--- config.mk ---
export PLATFORM = asap7
export DESIGN_NAME = stage_memory_access
export DESIGN_NICKNAME = d
export VERILOG_FILES = /design/src/rtl/rv32i_types.sv /design/src/rtl/load_align.sv /design/src/rtl/stage_memory_access.sv
export SDC_FILE = /design/constraint.sdc
export NUM_CORES = 1
export LEC_CHECK = 0
export CORE_MARGIN = 1.2
export CORE_UTILIZATION = 45
export CORNER = BC
export DETAILED_ROUTE_END_ITERATION = 6
export DONT_BUFFER_PORTS = 1
export GPL_ROUTABILITY_DRIVEN = 0
export PLACE_DENSITY = 0.6
export SYNTH_ARGS = -nofsm -noshare
export SYNTH_HDL_FRONTEND = slang
export SYNTH_SLANG_ARGS = --single-unit
--- constraint.sdc ---
# times in ps, capacitances in fF
create_clock -name clk -period 294 [get_ports clk]
set_input_delay 58.8 -clock clk [delete_from_list [all_inputs] [get_ports clk]]
set_output_delay 58.8 -clock clk [all_outputs]
set_load 0.5 [all_outputs]
--- src/rtl/rv32i_types.sv ---
// Shared RV32I types used by the memory-access stage: funct3 encodings and the LSU state.
package rv32i_types;

    localparam int unsigned XLEN = 32;

    typedef enum logic [2:0] {
        lb  = 3'b000,
        lh  = 3'b001,
        lw  = 3'b010,
        lbu = 3'b100,
        lhu = 3'b101
    } load_funct3_t;

    typedef enum logic [2:0] {
        sb = 3'b000,
        sh = 3'b001,
        sw = 3'b010
    } store_funct3_t;

    typedef enum logic [1:0] {
        IDLE = 2'd0,
        WAIT = 2'd1,
        DONE = 2'd2
    } lsu_state_t;

endpackage

--- src/rtl/load_align.sv ---
// Picks the addressed byte/halfword out of a cache word and sign- or zero-extends it.
module load_align
    import rv32i_types::*;
(
    input  logic [XLEN-1:0] rdata,
    input  logic [2:0]      funct3,
    input  logic [1:0]      offset,
    output logic [XLEN-1:0] result_c
);

    logic [7:0]  byte_v;
    logic [15:0] half_v;

    always_comb begin
        byte_v   = 8'(rdata >> {offset, 3'b000});
        half_v   = offset[1] ? rdata[31:16] : rdata[15:0];
        result_c = rdata;
        case (funct3)
            lb:      result_c = {{24{byte_v[7]}}, byte_v};
            lh:      result_c = {{16{half_v[15]}}, half_v};
            lbu:     result_c = {24'd0, byte_v};
            lhu:     result_c = {16'd0, half_v};
            default: result_c = rdata;
        endcase
    end

endmodule

--- src/rtl/stage_memory_access.sv ---
// MEM pipeline stage: data-cache handshake, store lane masks, load alignment, pipeline stall.
// Optional build macro MEM_MISALIGN_TRAP_EN turns misaligned accesses into a flagged no-op.
module stage_memory_access
    import rv32i_types::*;
(
    input  logic            clk,
    input  logic            rst,
    input  logic            valid_i,
    input  logic            mem_read_i,
    input  logic            mem_write_i,
    input  logic [2:0]      funct3_i,
    input  logic [XLEN-1:0] alu_out_i,
    input  logic [XLEN-1:0] rs2_i,
    input  logic            advance_i,
    output logic [XLEN-1:0] dmem_address,
    output logic            dmem_read,
    output logic            dmem_write,
    output logic [3:0]      dmem_wmask,
    output logic [XLEN-1:0] dmem_wdata,
    input  logic [XLEN-1:0] dmem_rdata,
    input  logic            dmem_resp,
    output logic [XLEN-1:0] mem_rdata_o,
    output logic            stall_o,
    output logic            misalign_o
);

    lsu_state_t      state;
    logic            op_ok;
    logic            mem_op;
    logic            trap_c;
    logic            issue;
    logic [1:0]      offset;
    logic [XLEN-1:0] align_result;
    logic [XLEN-1:0] capture;

    assign offset = alu_out_i[1:0];

    load_align u_load_align (
        .rdata    (dmem_rdata),
        .funct3   (funct3_i),
        .offset   (offset),
        .result_c (align_result)
    );

    // Unknown funct3 for the operation kind means the instruction is not a memory op.
    always_comb begin
        op_ok = 1'b0;
        if (mem_read_i) begin
            case (funct3_i)
                lb, lh, lw, lbu, lhu: op_ok = 1'b1;
                default:              op_ok = 1'b0;
            endcase
        end else if (mem_write_i) begin
            case (funct3_i)
                sb, sh, sw: op_ok = 1'b1;
                default:    op_ok = 1'b0;
            endcase
        end
    end

    assign mem_op  = valid_i & (mem_read_i | mem_write_i) & op_ok;
    assign capture = mem_read_i ? align_result : '0;

`ifdef MEM_MISALIGN_TRAP_EN
    logic misalign_q;

    assign trap_c = mem_op & (((funct3_i[1:0] == 2'b01) & offset[0]) |
                              ((funct3_i[1:0] == 2'b10) & (offset != 2'b00)));

    always_ff @(posedge clk) begin
        if (rst) begin
            misalign_q <= 1'b0;
        end else if (state == IDLE) begin
            misalign_q <= trap_c;
        end else if (state == DONE && advance_i) begin
            misalign_q <= 1'b0;
        end
    end

    assign misalign_o = ((state == IDLE) & trap_c) | ((state == DONE) & misalign_q);
`else
    assign trap_c     = 1'b0;
    assign misalign_o = 1'b0;
`endif

    assign issue = mem_op & ~trap_c & (state != DONE);

    // Request is a pure function of the frozen EX/MEM inputs, so it stays stable through WAIT.
    always_comb begin
        dmem_address = '0;
        dmem_read    = 1'b0;
        dmem_write   = 1'b0;
        dmem_wmask   = 4'b0000;
        dmem_wdata   = '0;
        stall_o      = (state == WAIT) | ((state == IDLE) & mem_op);
        if (issue) begin
            dmem_address = {alu_out_i[31:2], 2'b00};
            dmem_read    = mem_read_i;
            dmem_write   = ~mem_read_i;
            if (~mem_read_i) begin
                case (funct3_i)
                    sb: begin
                        dmem_wmask = 4'(4'b0001 << offset);
                        dmem_wdata = rs2_i << {offset, 3'b000};
                    end
                    sh: begin
                        dmem_wmask = 4'(4'b0011 << offset);
                        dmem_wdata = rs2_i << {offset, 3'b000};
                    end
                    default: begin
                        dmem_wmask = 4'b1111;
                        dmem_wdata = rs2_i;
                    end
                endcase
            end
        end
    end

    always_ff @(posedge clk) begin
        if (rst) begin
            state       <= IDLE;
            mem_rdata_o <= '0;
        end else begin
            case (state)
                IDLE: begin
                    if (trap_c) begin
                        state       <= DONE;
                        mem_rdata_o <= '0;
                    end else if (mem_op) begin
                        if (dmem_resp) begin
                            state       <= DONE;
                            mem_rdata_o <= capture;
                        end else begin
                            state <= WAIT;
                        end
                    end
                end
                WAIT: begin
                    if (dmem_resp) begin
                        state       <= DONE;
                        mem_rdata_o <= capture;
                    end
                end
                DONE: begin
                    if (advance_i) begin
                        state <= IDLE;
                    end
                end
                default: state <= IDLE;
            endcase
        end
    end

endmodule
--- asap7_excerpts/config.mk ---
# Some lines of asap7/config.mk
# A value set with ?= is a default, which the design's own settings replace.
export DONT_USE_CELLS          = *x1p*_ASAP7* *xp*_ASAP7*
export DONT_USE_CELLS          += SDF* ICG*
export PLACE_DENSITY ?= 0.60
export MIN_ROUTING_LAYER       ?= M2
export MIN_CLK_ROUTING_LAYER   ?= M4
export MAX_ROUTING_LAYER       ?= M7
--- asap7_excerpts/tech.lef ---
# Some lines of asap7/lef/asap7_tech_1x_201209.lef
LAYER M2
  TYPE ROUTING ;
  DIRECTION HORIZONTAL ;
  WIDTH 0.018 ;
  PITCH 0.045 0.036 ;
END M2
LAYER M3
  TYPE ROUTING ;
  DIRECTION VERTICAL ;
  PITCH 0.036 ;
  WIDTH 0.018 ;
END M3
LAYER M4
  TYPE ROUTING ;
  DIRECTION HORIZONTAL ;
  PITCH 0.048 ;
  WIDTH 0.024 ;
END M4
LAYER M5
  TYPE ROUTING ;
  DIRECTION VERTICAL ;
  PITCH 0.048 ;
  WIDTH 0.024 ;
END M5
LAYER M6
  TYPE ROUTING ;
  DIRECTION HORIZONTAL ;
  PITCH 0.064 ;
  WIDTH 0.032 ;
END M6
LAYER M7
  TYPE ROUTING ;
  DIRECTION VERTICAL ;
  PITCH 0.064 ;
  WIDTH 0.032 ;
  TYPE ROUTING ;
  DIRECTION VERTICAL ;
END M7
# Some lines of asap7/lef/asap7sc7p5t_28_R_1x_220121a.lef
SITE asap7sc7p5t
  CLASS CORE ;
  SIZE 0.054 BY 0.270 ;
END asap7sc7p5t
--- asap7_excerpts/setRC.tcl ---
# Some lines of asap7/setRC.tcl
# Resistance in kohm and capacitance in fF, per um of wire. Final timing uses extracted values instead.
set_layer_rc -layer M2 -resistance 4.62311E-02 -capacitance 1.84542E-01
set_layer_rc -layer M3 -resistance 3.63251E-02 -capacitance 1.53955E-01
set_layer_rc -layer M4 -resistance 2.03083E-02 -capacitance 1.89434E-01
set_layer_rc -layer M5 -resistance 1.93005E-02 -capacitance 1.71593E-01
set_layer_rc -layer M6 -resistance 1.18619E-02 -capacitance 1.76146E-01
set_layer_rc -layer M7 -resistance 1.25311E-02 -capacitance 1.47030E-01
set_wire_rc -signal -resistance 3.23151E-02 -capacitance 1.73323E-01
set_wire_rc -clock -resistance 5.13971E-02 -capacitance 1.44549E-01
--- asap7_excerpts/cells.lib ---
/* An excerpt, not the whole library; the values are those that the flow read. It holds, for a
   selection of cell families, the type with the most instances after synthesis of run 1. Some cells
   of the worst setup path after layout of run 1 are included. Delay tables are given for some arcs
   of that path, cut to the rows and columns near its slews and loads. Further tables are examples,
   with their first few index points only. Units and nominal conditions, the same in each file, are
   given once. Everything else is left out. */
/* asap7/lib/NLDM/asap7sc7p5t_AO_RVT_FF_nldm_211120.lib.gz */
library (asap7sc7p5t_AO_RVT_FF_nldm_211120) {
  delay_model : table_lookup;
  capacitive_load_unit (1,ff);
  leakage_power_unit : "1pW";
  time_unit : "1ps";
  voltage_unit : "1V";
  nom_temperature : 0;
  nom_voltage : 0.77;
  operating_conditions (PVT_0P77V_0C) {
    process : 1;
    temperature : 0;
    voltage : 0.77;
  }
  cell (AO21x1_ASAP7_75t_R) {
    area : 0.08748;
    leakage_power () {
      value : 82.0151;
    }
    pin (Y) {
      direction : output;
      function : "(A1 * A2) + (B)";
    }
    pin (A1) {
      direction : input;
      capacitance : 0.620008;
      rise_capacitance : 0.620008;
      fall_capacitance : 0.611597;
    }
    pin (A2) {
      direction : input;
      capacitance : 0.634173;
      rise_capacitance : 0.634173;
      fall_capacitance : 0.634001;
    }
    pin (B) {
      direction : input;
      capacitance : 0.634463;
      rise_capacitance : 0.626818;
      fall_capacitance : 0.634463;
    }
  }
}
/* asap7/lib/NLDM/asap7sc7p5t_INVBUF_RVT_FF_nldm_220122.lib.gz */
library (asap7sc7p5t_INVBUF_RVT_FF_nldm_211120) {
  lu_table_template (delay_template_7x7_x1) {
    variable_1 : input_net_transition;
    variable_2 : total_output_net_capacitance;
  }
  cell (INVx1_ASAP7_75t_R) {
    area : 0.04374;
    leakage_power () {
      value : 32.6162;
    }
    pin (Y) {
      direction : output;
      function : "!A";
      timing () {
        related_pin : "A";
        timing_sense : negative_unate;
        timing_type : combinational;
        cell_fall (delay_template_7x7_x1) {
          index_1 ("10, 20, 40");
          index_2 ("2.88, 5.76");
          values ( \
            "11.3697, 17.9746", \
            "14.3589, 21.2492", \
            "18.6943, 27.2499" \
          );
        }
      }
    }
    pin (A) {
      direction : input;
      capacitance : 0.683716;
      rise_capacitance : 0.683678;
      fall_capacitance : 0.683716;
    }
  }
}
/* asap7/lib/NLDM/asap7sc7p5t_OA_RVT_FF_nldm_211120.lib.gz */
library (asap7sc7p5t_OA_RVT_FF_nldm_211120) {
  lu_table_template (delay_template_7x7_x1) {
    variable_1 : input_net_transition;
    variable_2 : total_output_net_capacitance;
  }
  cell (OA211x2_ASAP7_75t_R) {
    area : 0.11664;
    pin (Y) {
      direction : output;
      function : "(A1 * B * C) + (A2 * B * C)";
      timing () {
        related_pin : "A2";
        timing_sense : positive_unate;
        timing_type : combinational;
        cell_fall (delay_template_7x7_x1) {
          index_1 ("10, 20");
          index_2 ("1.44, 2.88");
          values ( \
            "23.5575, 26.3436", \
            "26.6167, 29.4031" \
          );
        }
      }
    }
    pin (A1) {
      direction : input;
      capacitance : 0.541166;
      rise_capacitance : 0.536639;
      fall_capacitance : 0.541166;
    }
    pin (A2) {
      direction : input;
      capacitance : 0.570419;
      rise_capacitance : 0.570067;
      fall_capacitance : 0.570419;
    }
    pin (B) {
      direction : input;
      capacitance : 0.437017;
      rise_capacitance : 0.437017;
      fall_capacitance : 0.430291;
    }
    pin (C) {
      direction : input;
      capacitance : 0.447261;
      rise_capacitance : 0.447261;
      fall_capacitance : 0.439142;
    }
  }
}
/* asap7/lib/NLDM/asap7sc7p5t_SIMPLE_RVT_FF_nldm_211120.lib.gz */
library (asap7sc7p5t_SIMPLE_RVT_FF_nldm_250407) {
  lu_table_template (delay_template_7x7) {
    variable_1 : input_net_transition;
    variable_2 : total_output_net_capacitance;
  }
  power_lut_template (power_template_7x7) {
    variable_1 : input_transition_time;
    variable_2 : total_output_net_capacitance;
  }
  cell (AND2x2_ASAP7_75t_R) {
    area : 0.08748;
    cell_leakage_power : 91.3895;
    leakage_power () {
      value : 91.3895;
    }
    pin (Y) {
      direction : output;
      function : "(A * B)";
      timing () {
        related_pin : "B";
        timing_sense : positive_unate;
        timing_type : combinational;
        cell_fall (delay_template_7x7) {
          index_1 ("10, 20");
          index_2 ("5.76, 11.52, 23.04, 46.08");
          values ( \
            "21.6388, 28.6146, 42.1023, 68.8939", \
            "24.8384, 31.8057, 45.2973, 72.1149" \
          );
        }
      }
      internal_power () {
        related_pin : "B";
        rise_power (power_template_7x7) {
          index_1 ("5, 10");
          index_2 ("1.44, 2.88");
          values ( \
            "0.577474, 0.596758", \
            "0.568742, 0.585598" \
          );
        }
      }
    }
    pin (A) {
      direction : input;
      capacitance : 0.565527;
      rise_capacitance : 0.565527;
      fall_capacitance : 0.554236;
    }
    pin (B) {
      direction : input;
      capacitance : 0.577011;
      rise_capacitance : 0.576139;
      fall_capacitance : 0.577011;
    }
  }
  cell (NAND2x1_ASAP7_75t_R) {
    area : 0.08748;
    cell_leakage_power : 73.0228;
    leakage_power () {
      value : 73.0228;
    }
    pin (Y) {
      direction : output;
      function : "(!A) + (!B)";
      internal_power () {
        related_pin : "B";
        rise_power (power_template_7x7) {
          index_1 ("5, 10");
          index_2 ("0.72, 1.44, 2.88");
          values ( \
            "0.258992, 0.283162, 0.305277", \
            "0.236216, 0.257186, 0.281577" \
          );
        }
      }
    }
    pin (A) {
      direction : input;
      capacitance : 1.07898;
      rise_capacitance : 1.07898;
      fall_capacitance : 1.04531;
    }
    pin (B) {
      direction : input;
      capacitance : 1.08055;
      rise_capacitance : 1.07894;
      fall_capacitance : 1.08055;
    }
  }
}
/* asap7/lib/NLDM/asap7sc7p5t_SEQ_RVT_FF_nldm_220123.lib */
library (asap7sc7p5t_SEQ_RVT_FF_nldm_220123) {
  lu_table_template (delay_template_7x7) {
    variable_1 : input_net_transition;
    variable_2 : total_output_net_capacitance;
  }
  cell (DFFHQNx1_ASAP7_75t_R) {
    area : 0.2916;
    pin (QN) {
      direction : output;
      function : "IQN";
      timing () {
        related_pin : "CLK";
        timing_sense : non_unate;
        timing_type : rising_edge;
        cell_rise (delay_template_7x7) {
          index_1 ("10, 20, 40");
          index_2 ("0.72, 1.44, 2.88");
          values ( \
            "35.3278, 38.6193, 44.0722", \
            "37.8917, 41.225, 46.6707", \
            "41.5975, 44.9369, 50.3807" \
          );
        }
      }
    }
    pin (CLK) {
      direction : input;
      capacitance : 0.52201;
      rise_capacitance : 0.517449;
      fall_capacitance : 0.52201;
    }
    pin (D) {
      direction : input;
      capacitance : 0.62135;
      rise_capacitance : 0.62135;
      fall_capacitance : 0.619256;
    }
    ff (IQN,IQNN) {
      clocked_on : "CLK";
      next_state : "!D";
    }
  }
}
Use of the excerpt's cells after synthesis of run 1
Cells by type: AND2x2 (number 75, total area 6.561 um2); INVx1 (number 54, total area 2.362 um2); NAND2x1 (number 42, total area 3.674 um2); AO21x1 (number 38, total area 3.324 um2); DFFHQNx1 (number 34, total area 9.914 um2); OA211x2 (number 16, total area 1.866 um2); types not in the excerpt (21) (number 191, total area 19.668 um2); all cells (number 450, total area 47.370 um2).

Worst setup path after layout of run 1, arc by arc
Loads are pin plus wire capacitance. Wire resistance can move a delay away from a plain table lookup.

Path type: register -> output. Launch clock arrival: 36.6 ps.

Arcs: DFFHQNx1 (pins CLK->QN, edge in and out rise->rise, input wire delay 0.0 ps, slew at the input 20.7 ps, fanout 1, output load 0.70 fF, arc delay 37.9 ps); INVx1 (pins A->Y, edge in and out rise->fall, input wire delay 0.0 ps, slew at the input 12.2 ps, fanout 4, output load 2.91 fF, arc delay 11.9 ps); OA211x2 (pins A2->Y, edge in and out fall->fall, input wire delay 0.4 ps, slew at the input 17.4 ps, fanout 2, output load 1.37 fF, arc delay 25.7 ps); AND3x1 (pins A->Y, edge in and out fall->fall, input wire delay 0.1 ps, slew at the input 10.9 ps, fanout 3, output load 2.14 fF, arc delay 15.6 ps); AND2x2 (pins B->Y, edge in and out fall->fall, input wire delay 0.2 ps, slew at the input 13.3 ps, fanout 27, output load 17.43 fF, arc delay 33.6 ps); OA211x2 (pins C->Y, edge in and out fall->fall, input wire delay 6.1 ps, slew at the input 54.0 ps, fanout 1, output load 0.74 fF, arc delay 41.8 ps).

Data arrival time: 210.2 ps. Data required time: 235.2 ps. Slack: 25.0 ps.

==> flow_summary_export.csv, run 1 <==
group,metric,value,unit
outcome,status,"completed",
power,vdd_drop_max,3137,µV
cts,cts_buffer_depth,2,
min_path,hold_path.class,"input port to register",
min_path,min_path_cells,1,
sta,setup_ws,25.03,ps
placed_design,port_buffers,0,
min_path,holdPathEnd,"state[1]$_SDFFE_PP0P_",
worst_setup_path,max_stage_delay,42,ps
global_route,grt_pass1_wl,2024,µm
cts,hold_buffers,0,
worst_setup_path,r2r_cells,6,
yosys,ys_async_sr_fraction,0,%
global_route,overflow,0,
layout,layout-drive-gt1-share,29.18,%
floorplan,coreArea,102.0,µm²
power,power_per_cell_area,8211,nW/µm²
route,ant_nets,0,
global_route,grt_usage,9.653,%
floorplan,num_rows,37,
route,vias,4050,
cts,cts_setup_buffers,0,
cts,cts.clk_slew.worst_paths,21,ps
yosys,netlist_area,47.37,µm²
sta,hold_violations,0,
yosys,ys_top_cells_by_count,"AND2x2 (75), INVx1 (54), NAND2x1 (42)",
floorplan,die_y,12.66,µm
yosys,synth_cell_types,27,
worst_setup_path,cp_max_fo,27,
floorplan,fp.dieArea,160.3,µm²
yosys,synth_flop_cell,"DFFHQNx1",
sta,rsz0062_at_grt,"false",
global_route,grt_pass1_vias,3629,
yosys,syn_area_per_cell,0.1053,µm²
min_path,holdCritStartpoint,"rst",
yosys,synth_seq_cells,34,
placed_design,dpl.hpwl,1078,µm
worst_setup_path,r2r_setup_slack,96,ps
cts,cts-htree-levels,2,
route,routed_wl,1340,µm
cts,clk-insertion-delay-late,37,ps
yosys,yosys_warnings,1,
power,p_leak,29.56,nW
route,routedWlPerCell,2.685,µm
cts,cts_root_buffer,"BUFx2",
sta,clock_skew,1.163,ps
yosys,yosysSeqAreaShare,20.93,%
worst_setup_path,worst_r2r_endpoint,"mem_rdata_o[6]$_SDFFE_PP0P_",
yosys,synth.largest_area_cell,"DFFHQNx1",
worst_setup_path,crit_slowest_cell,"OA211x2",
worst_setup_path,cp.required,235,ps
power,finalPower,390.7,µW
route,drt_iter0_drc,194,
layout,num_antenna_cells,0,
layout,areaGrowthSynthToFinish,0.4625,%
route,dr.pass1.iters,5,
worst_setup_path,critPathLaunchType,"register",
yosys,syn_inst,450,
floorplan,start_util,46.46,%
sta,max_freq,3718,MHz
sta,fin_tns_setup,0,ps
yosys,synth.most_common_cell,"AND2x2",
sta,slew_headroom,59.93,%
worst_setup_path,worst-setup-path-type,"register to primary output",
placed_design,pre_cts_ws,34.85,ps
worst_setup_path,crit_chain,"INVx1 > OA211x2 > AND3x1 > AND2x2 > OA211x2",
worst_setup_path,worst_path_most_repeated_cell,"OA211x2",
sta,slew_violations,0,
yosys,synth_top_area_share,20.93,%
flow_run,cap_viol_max_count,0,
layout,final_nets,531,
cts,cts_sinks,34,
worst_setup_path,cp.arrival,210,ps
global_route,grt_max_degree,44,
sta,tightest_slew,128.2,ps
worst_setup_path,critPathCaptureType,"primary output",
cts,tritoncts,"built",
sta,post-route-period-util,91.49,%
cts,numCtsBuffers,5,
route,via_per_inst,8.116,
floorplan,die_w,12.66,µm
sta,setup_viol,0,
worst_setup_path,r2r-start,"state[0]$_SDFFE_PP0P_",
cts,cts_resized,0,
sta,period_minus_slack,269.0,ps
route,drc,0,
yosys,yosys-top-cells-area,"DFFHQNx1 (21%), AND2x2 (14%), NAND2x1 (7.8%)",
floorplan,io_pins,210,
critical path, delay by kind of cell, from the launching register on:
kind,cells,cell delay [ps]
flip-flops,1,38
buffers and inverters,1,12
AND/OR/NAND/NOR,2,49
AO/OA/AOI/OAI,2,67
power by group:
group          switching [mW]  leakage [nW]  internal (mW)
combinational          0.0587          23.6         0.0586
clock                  0.0594         0.353         0.0329
sequential            0.00169          5.60          0.179
total                   0.120          29.6          0.271
registers in the layout (all words and copies together) (netlist names):
name and count:
mem_rdata_o 32, state 2
through the flow:
| stage | util (%) | hold WS (ps) | std cells | area, µm² |
|---|---|---|---|---|
| CTS | 46.68 | 12.20 | 499 | 47.59 |
| finish | 46.68 | 12.75 | 499 | 47.59 |
| floorplan | - | 34.36 | 452 | 47.46 |
| global route | 46.68 | 10.79 | 499 | 47.59 |
| detailed placement | 46.13 | 36.45 | 492 | 47.04 |
| global placement | 46.13 | 35.92 | 492 | 47.04 |
worst max path at each step:
stage                                      from  cells after the start             end
after floorplan                     funct3_i[0]                      7  dmem_wdata[10]
after global placement              funct3_i[1]                      5  dmem_wdata[25]
after detailed placement            funct3_i[1]                      5  dmem_wdata[26]
after CTS                 state[0]$_SDFFE_PP0P_                      5  dmem_wdata[26]
after global routing      state[0]$_SDFFE_PP0P_                      5  dmem_wdata[26]
final                     state[0]$_SDFFE_PP0P_                      5  dmem_wdata[26]
layout by cell type, fill, tap and decap left out, types with 6 or more instances in the layout:
cell type / n
INVx1: 54
OR3x1: 6
AND2x2: 75
OA211x2: 16
AO21x1: 38
NOR2x1: 20
AO221x1: 8
OAI21x1: 16
AO22x1: 13
AO32x1: 31
AND3x1: 30
DFFHQNx1: 34
AO222x2: 7
NAND2x1: 42
final cells by class:
cell class / count / area (µm²)
Fill cell: 574 / 54.37
Multi-Input combinational cell: 319 / 31.77
Sequential cell: 34 / 9.914
Inverter: 56 / 2.479
Tap cell: 74 / 2.158
Timing Repair Buffer: 6 / 0.5832
Clock buffer: 6 / 0.4811
Tie cell: 3 / 0.1312
Clock inverter: 1 / 0.07290
kinds of logic after synthesis:
family,share of synthesized area [%]
buf+inv,11.91
other cells,0.09234
simple gates,33.76
flops,20.93
compound gates,33.30
metal layers:
layer / global-route usage, % / wire (µm) / up-vias
M1: - / - / 1504
M2: 21.02 / 475 / 2043
M3: 14.98 / 501 / 393
M4: 6.450 / 214 / 110
M5: 5.962 / 148 / 0
M6: 0 / 0 / 0
M7: 0 / 0 / -
Note: power is estimated with default switching activity, not from simulation.
==> inputs of run 2 (changes only) <==
--- a/config.mk
+++ b/config.mk
@@ -6,12 +6,13 @@
 export NUM_CORES = 1
 export LEC_CHECK = 0
 export CORE_MARGIN = 1.2
-export CORE_UTILIZATION = 45
+export CORE_UTILIZATION = 62
 export CORNER = BC
 export DETAILED_ROUTE_END_ITERATION = 6
 export DONT_BUFFER_PORTS = 1
 export GPL_ROUTABILITY_DRIVEN = 0
-export PLACE_DENSITY = 0.6
+export HOLD_SLACK_MARGIN = 15.0
+export PLACE_DENSITY = 0.78
 export SYNTH_ARGS = -nofsm -noshare
 export SYNTH_HDL_FRONTEND = slang
 export SYNTH_SLANG_ARGS = --single-unit
==> run 2 against run 1 <==
Against the previous run:
- setup slack worse by 2.1 ps
- largest power group unchanged
- total power is 1.1% lower
- critical endpoint is now dmem_wdata[29]
- via count stayed put
- first-iteration DRC count is 10% higher
- worst hold slack better by 7.4 ps
- routed wire length is 8.3% lower
- sequential cell count stayed put
- register-to-register slack hardly changed
- cell count is 2.0% lower
==> flow_summary_export.csv, run 2 (same netlist as run 1, synthesis figures left out) <==
group,metric,value,unit
sta,rsz0062_at_grt,"false",
power,netSwitchingFraction,30.09,%
route,dr.pass1.iters,4,
placed_design,port_buffers,0,
layout,num_antenna_cells,0,
placed_design,dpl.hpwl,997.1,µm
sta,max_freq,3689,MHz
sta,period_minus_slack,271.1,ps
worst_setup_path,critPathCaptureType,"primary output",
floorplan,die_y,11.14,µm
power,p_clk_share,22.6,%
floorplan,io_pins,210,
global_route,grt_pass1_wl,1807,µm
worst_setup_path,cp.arrival,212,ps
floorplan,fp.dieArea,124.1,µm²
floorplan,coreArea,72.77,µm²
layout,final_common_cell,"AND2x2",
route,drc,0,
route,routedWlPerCell,2.513,µm
cts,cts_root_buffer,"BUFx2",
power,vdd_drop_max,2090,µV
route,drt_iter0_drc,214,
route,wl_m4,228,µm
outcome,status,"completed",
layout,final_cell_mix,"AND2x2 (75), INVx1 (54), NAND2x1 (42), AO21x1 (38), DFFHQNx1 (34)",
global_route,overflow,0,
worst_setup_path,worst-setup-path-type,"register to primary output",
sta,fin_tns_setup,0,ps
worst_setup_path,cp.required,235,ps
cts,tritoncts,"built",
power,p_switching,116.2,µW
global_route,grt_usage,11.27,%
floorplan,start_util,65.10,%
floorplan,die_w,11.14,µm
sta,slew_headroom,63.00,%
layout,fin_util,65.08,%
layout,registers.top_by_ff_count,"mem_rdata_o",
sta,fin_worst_hold_slack,20.13,ps
worst_setup_path,critPathLaunchType,"register",
worst_setup_path,cp_max_fo,27,
power,share_comb_of_total_power,30.5,%
route,vias,4050,
power,power_per_cell_area,8159,nW/µm²
cts,cts_buffer_depth,2,
sta,setup_viol,0,
sta,post-route-period-util,92.21,%
layout,largest_reg_flops,32,
placed_design,dpl.cell_count,481,
sta,tightest_slew,118.4,ps
power,seqPwrFrac,46.9,%
layout,reg.largest.list,"mem_rdata_o x32, state x2",
layout,layout.cells.non_filler,489,
route,wl_m3,448,µm
cts,clk-insertion-delay-late,37,ps
floorplan,num_rows,31,
sta,hold_violations,0,
sta,slew_violations,0,
global_route,grt_pass1_vias,3569,
cts,cts_resized,0,
sta,clock_skew,2.428,ps
cts,cts.clk_slew.worst_paths,21,ps
route,routed_wl,1229,µm
power,p_leak,29.63,nW
layout,final_nets,533,
layout,areaGrowthSynthToFinish,-0.02998,%
power,power.internal,270.1,µW
route,via_per_inst,8.282,
cts,numCtsBuffers,5,
min_path,hold_path.class,"input port to register",
layout,layout-drive-gt1-share,29.51,%
cts,cts_sinks,34,
route,ant_nets,0,
cts,cts-htree-levels,2,
route,wl_m2,392,µm
global_route,grt_max_degree,44,
flow_run,cap_viol_max_count,0,
-- run 2: power groups by stage --
| stage | clock [mW] | combinational, mW | sequential [mW] |
|---|---|---|---|
| 4_1_cts | 0.0868 | 0.117 | 0.181 |
| 5_1_grt | 0.0915 | 0.123 | 0.181 |
| 3_5_place_dp | 0 | 0.117 | 0.188 |
| 2_1_floorplan | 0 | 0.126 | 0.188 |
| 3_3_place_gp | 0 | 0.116 | 0.188 |
| 6_report | 0.0875 | 0.118 | 0.181 |
-- run 2: worst paths after layout --
kind,startpoint,to,slack (ps),cells after the start
worst max register to register,state[0]$_SDFFE_PP0P_,mem_rdata_o[16]$_SDFFE_PP0P_,97,5
worst min register to register,mem_rdata_o[6]$_SDFFE_PP0P_,mem_rdata_o[6]$_SDFFE_PP0P_,36,1
worst min-delay path,dmem_resp,state[0]$_SDFFE_PP0P_,20,2
worst max-delay path,state[0]$_SDFFE_PP0P_,dmem_wdata[29],23,5
-- run 2: per-layer routing --
metal	vias to the layer above	share of wire [%]	global-route usage, %
M2	1999	32	24.07
M4	124	19	7.407
M3	419	36	16.88
M1	1508	-	-
M5	0	13	8.207
M6	0	0	0
M7	-	0	0
-- run 2: stage by stage --
stage	area [µm²]	setup slack [ps]	power, mW
5_1_grt	47.36	16.15	0.3958
3_3_place_gp	46.77	42.88	0.3039
3_5_place_dp	46.77	40.60	0.3051
2_1_floorplan	47.46	38.80	0.3140
4_1_cts	47.36	27.12	0.3854
6_report	47.36	22.91	0.3864
-- run 2: repair_timing --
| action | 4_1_cts | 5_1_grt |
|---|---|---|
| endpoints found under the hold margin | 1 | 0 |
| setup buffers | 0 | 0 |
| hold buffers | 1 | 0 |
-- run 2: final cells by class --
| type | instances | area [µm²] |
|---|---|---|
| Clock buffer | 7 | 0.5103 |
| Inverter | 56 | 2.479 |
| Fill cell | 415 | 25.41 |
| Tie cell | 3 | 0.1312 |
| Multi-Input combinational cell | 319 | 31.77 |
| Tap cell | 62 | 1.808 |
| Timing Repair Buffer | 8 | 0.7436 |
| Sequential cell | 34 | 9.914 |
-- run 2: critical path: stages (launching register included) --
cell and delay (ps):
DFFHQNx1 38, INVx1 12, OA211x2 26, AND3x1 15, AND2x2 32, OA211x2 43
==> inputs of run 3 (changes only) <==
--- a/config.mk
+++ b/config.mk
@@ -12,7 +12,7 @@
 export DONT_BUFFER_PORTS = 1
 export GPL_ROUTABILITY_DRIVEN = 0
 export HOLD_SLACK_MARGIN = 15.0
-export PLACE_DENSITY = 0.78
+export PLACE_DENSITY = 0.91
 export SYNTH_ARGS = -nofsm -noshare
 export SYNTH_HDL_FRONTEND = slang
 export SYNTH_SLANG_ARGS = --single-unit
==> run 3 against run 2 <==
Against the previous run:
- total power increased by 1.0%
- worst hold slack improved by 0.58 ps
- first-iteration DRC count decreased by 33%
- critical path depth unchanged
- combinational power about the same
- sequential cell count unchanged
- sequential share of layout area about the same
- sequential power about the same
- via count increased by 2.8%
- die area unchanged
- non-clock buffer count increased by 1
- routed wire length increased by 5.4%
==> flow_summary_export.csv, run 3 (same netlist as run 1, synthesis figures left out) <==
group,metric,value,unit
outcome,status,"completed",
placed_design,placed_cell_area,46.80,µm²
route,routed_wl,1295,µm
global_route,grt_usage,11.92,%
worst_setup_path,worst-setup-path-type,"register to primary output",
cts,numCtsBuffers,5,
cts,cts-htree-levels,2,
worst_setup_path,cp_max_fo,27,
global_route,grt_max_degree,44,
worst_setup_path,worst_r2r_endpoint,"mem_rdata_o[0]$_SDFFE_PP0P_",
cts,tritoncts,"built",
floorplan,die_y,11.14,µm
sta,rsz0062_at_grt,"false",
power,share_comb_of_total_power,30.3,%
sta,max_freq,3710,MHz
route,drt_iter0_drc,144,
placed_design,port_buffers,0,
worst_setup_path,worst_path_most_repeated_cell,"OA211x2",
layout,stdcell_area,47.43,µm²
route,dr.pass1.iters,4,
power,seqPwrFrac,46.4,%
worst_setup_path,r2r_cells,5,
floorplan,die_w,11.14,µm
power,p_leak,29.70,nW
power,vdd_drop_max,2420,µV
worst_setup_path,path_depth,5,
worst_setup_path,cp-endpoint,"dmem_wdata[28]",
layout,final-seq-area,9.914,µm²
cts,cts_buffer_depth,2,
route,drc,0,
worst_setup_path,cp.arrival,211,ps
worst_setup_path,critPathTopFamily,"compound AO/OA/AOI/OAI gates",
worst_setup_path,r2r-start,"state[0]$_SDFFE_PP0P_",
flow_run,cap_viol_max_count,0,
worst_setup_path,path_buf_inv,1,
power,p_switching,118.8,µW
layout,largest_reg_flops,32,
min_path,hold_path.class,"input port to register",
worst_setup_path,crit_chain,"INVx1 > OA211x2 > AND3x1 > AND2x2 > OA211x2",
floorplan,start_util,65.10,%
sta,fin_tns_setup,0,ps
layout,final_nets,534,
floorplan,io_pins,210,
worst_setup_path,r2r_setup_slack,96,ps
layout,final_cell_mix,"AND2x2 (75), INVx1 (54), NAND2x1 (42), AO21x1 (38), DFFHQNx1 (34)",
floorplan,fp.dieArea,124.1,µm²
sta,slew_violations,0,
power,netSwitchingFraction,30.44,%
floorplan,coreArea,72.77,µm²
layout,registers.top_by_ff_count,"mem_rdata_o",
placed_design,dpl.hpwl,1073,µm
power,power.internal,271.4,µW
cts,cts.clk_slew.worst_paths,21,ps
global_route,overflow,0,
cts,cts_resized,0,
sta,period_minus_slack,269.6,ps
layout,filler_cell_count,379,
layout,multiInputGateArea,31.77,µm²
min_path,holdCritStartpoint,"dmem_resp",
worst_setup_path,critPathLaunchType,"register",
sta,slew_headroom,61.53,%
power,p_clk_share,23.3,%
route,via_per_inst,8.500,
route,vias,4165,
layout,areaGrowthSynthToFinish,0.1239,%
power,power_per_cell_area,8228,nW/µm²
layout,reg.largest.list,"mem_rdata_o x32, state x2",
sta,setup_viol,0,
global_route,grt_pass1_vias,3693,
cts,clk-insertion-delay-late,37,ps
sta,clock_skew,1.643,ps
floorplan,num_rows,31,
sta,post-route-period-util,91.68,%
worst_setup_path,crit_slowest_cell,"OA211x2",
cts,cts_root_buffer,"BUFx2",
global_route,grt_pass1_wl,1904,µm
layout,layout-drive-gt1-share,29.67,%
worst_setup_path,critPathLaunch,"state[0]$_SDFFE_PP0P_",
sta,tightest_slew,123.1,ps
layout,layout.cells.non_filler,490,
placed_design,dpl.cell_count,482,
cts,cts_sinks,34,
worst_setup_path,max_stage_delay,42,ps
cts,cts_setup_buffers,0,
layout,final_common_cell,"AND2x2",
worst_setup_path,critPathCaptureType,"primary output",
layout,num_antenna_cells,0,
route,ant_nets,0,
route,routedWlPerCell,2.643,µm
worst_setup_path,cp.required,235,ps
sta,hold_violations,0,
run 3: cell count changes in the layout (fill, tap and decap cells not counted), sizes merged:
cell,delta
INV,+1
run 3: layer usage:
| metal | global-route usage [%] | vias to the layer above | routed length (µm) |
|---|---|---|---|
| M5 | 7.534 | 0 | 149 |
| M7 | 0 | - | 0 |
| M4 | 8.317 | 120 | 271 |
| M3 | 20.81 | 506 | 526 |
| M1 | - | 1510 | - |
| M6 | 0 | 0 | 0 |
| M2 | 22.57 | 2029 | 348 |
run 3: worst reg2reg max path, delay by kind of cell (launching register included):
family          cells  stage delay [ps]
compound gates      2               57
buf+inv             2               48
simple gates        1               47
flops               1               38
run 3: how the worst min path moves through the flow:
stage	end	slack, ps	cells after the start
after floorplan	mem_rdata_o[6]$_SDFFE_PP0P_	34	1
after global placement	mem_rdata_o[6]$_SDFFE_PP0P_	36	1
after detailed placement	mem_rdata_o[6]$_SDFFE_PP0P_	36	1
after CTS	state[0]$_SDFFE_PP0P_	20	2
after global routing	state[0]$_SDFFE_PP0P_	20	2
final	state[0]$_SDFFE_PP0P_	21	2
run 3: cell type report:
cell class	instances	area share [%]
tie	3	0.2767
multi-input combinational	319	66.98
sequential	34	20.90
timing repair buffer	9	1.629
tap	62	3.812
clock inverter	1	0.1537
inverter	56	5.226
clock buffer	6	1.014
run 3: power groups by stage:
| stage | Sequential (mW) | Combinational [mW] | Clock, mW |
|---|---|---|---|
| 2_1_floorplan | 0.188 | 0.126 | 0 |
| 3_3_place_gp | 0.188 | 0.115 | 0 |
| 3_5_place_dp | 0.188 | 0.117 | 0 |
| 4_1_cts | 0.181 | 0.118 | 0.0913 |
| 5_1_grt | 0.181 | 0.123 | 0.0965 |
| 6_report | 0.181 | 0.118 | 0.0911 |
run 3: stage by stage:
step	setup slack, ps	power [mW]	util (%)	hold slack [ps]
CTS	27.10	0.3900	65.18	20.26
finish	24.45	0.3903	65.18	20.70
global placement	39.44	0.3036	64.32	35.86
global route	16.88	0.4011	65.18	19.67
detailed placement	37.22	0.3053	64.32	36.19
floorplan	38.80	0.3140	-	34.36
run 3: what timing repair did:
item | CTS | global route
endpoints found under the hold margin | 1 | 0
hold buffers | 1 | 0
endpoints found under the setup margin | 0 | 0
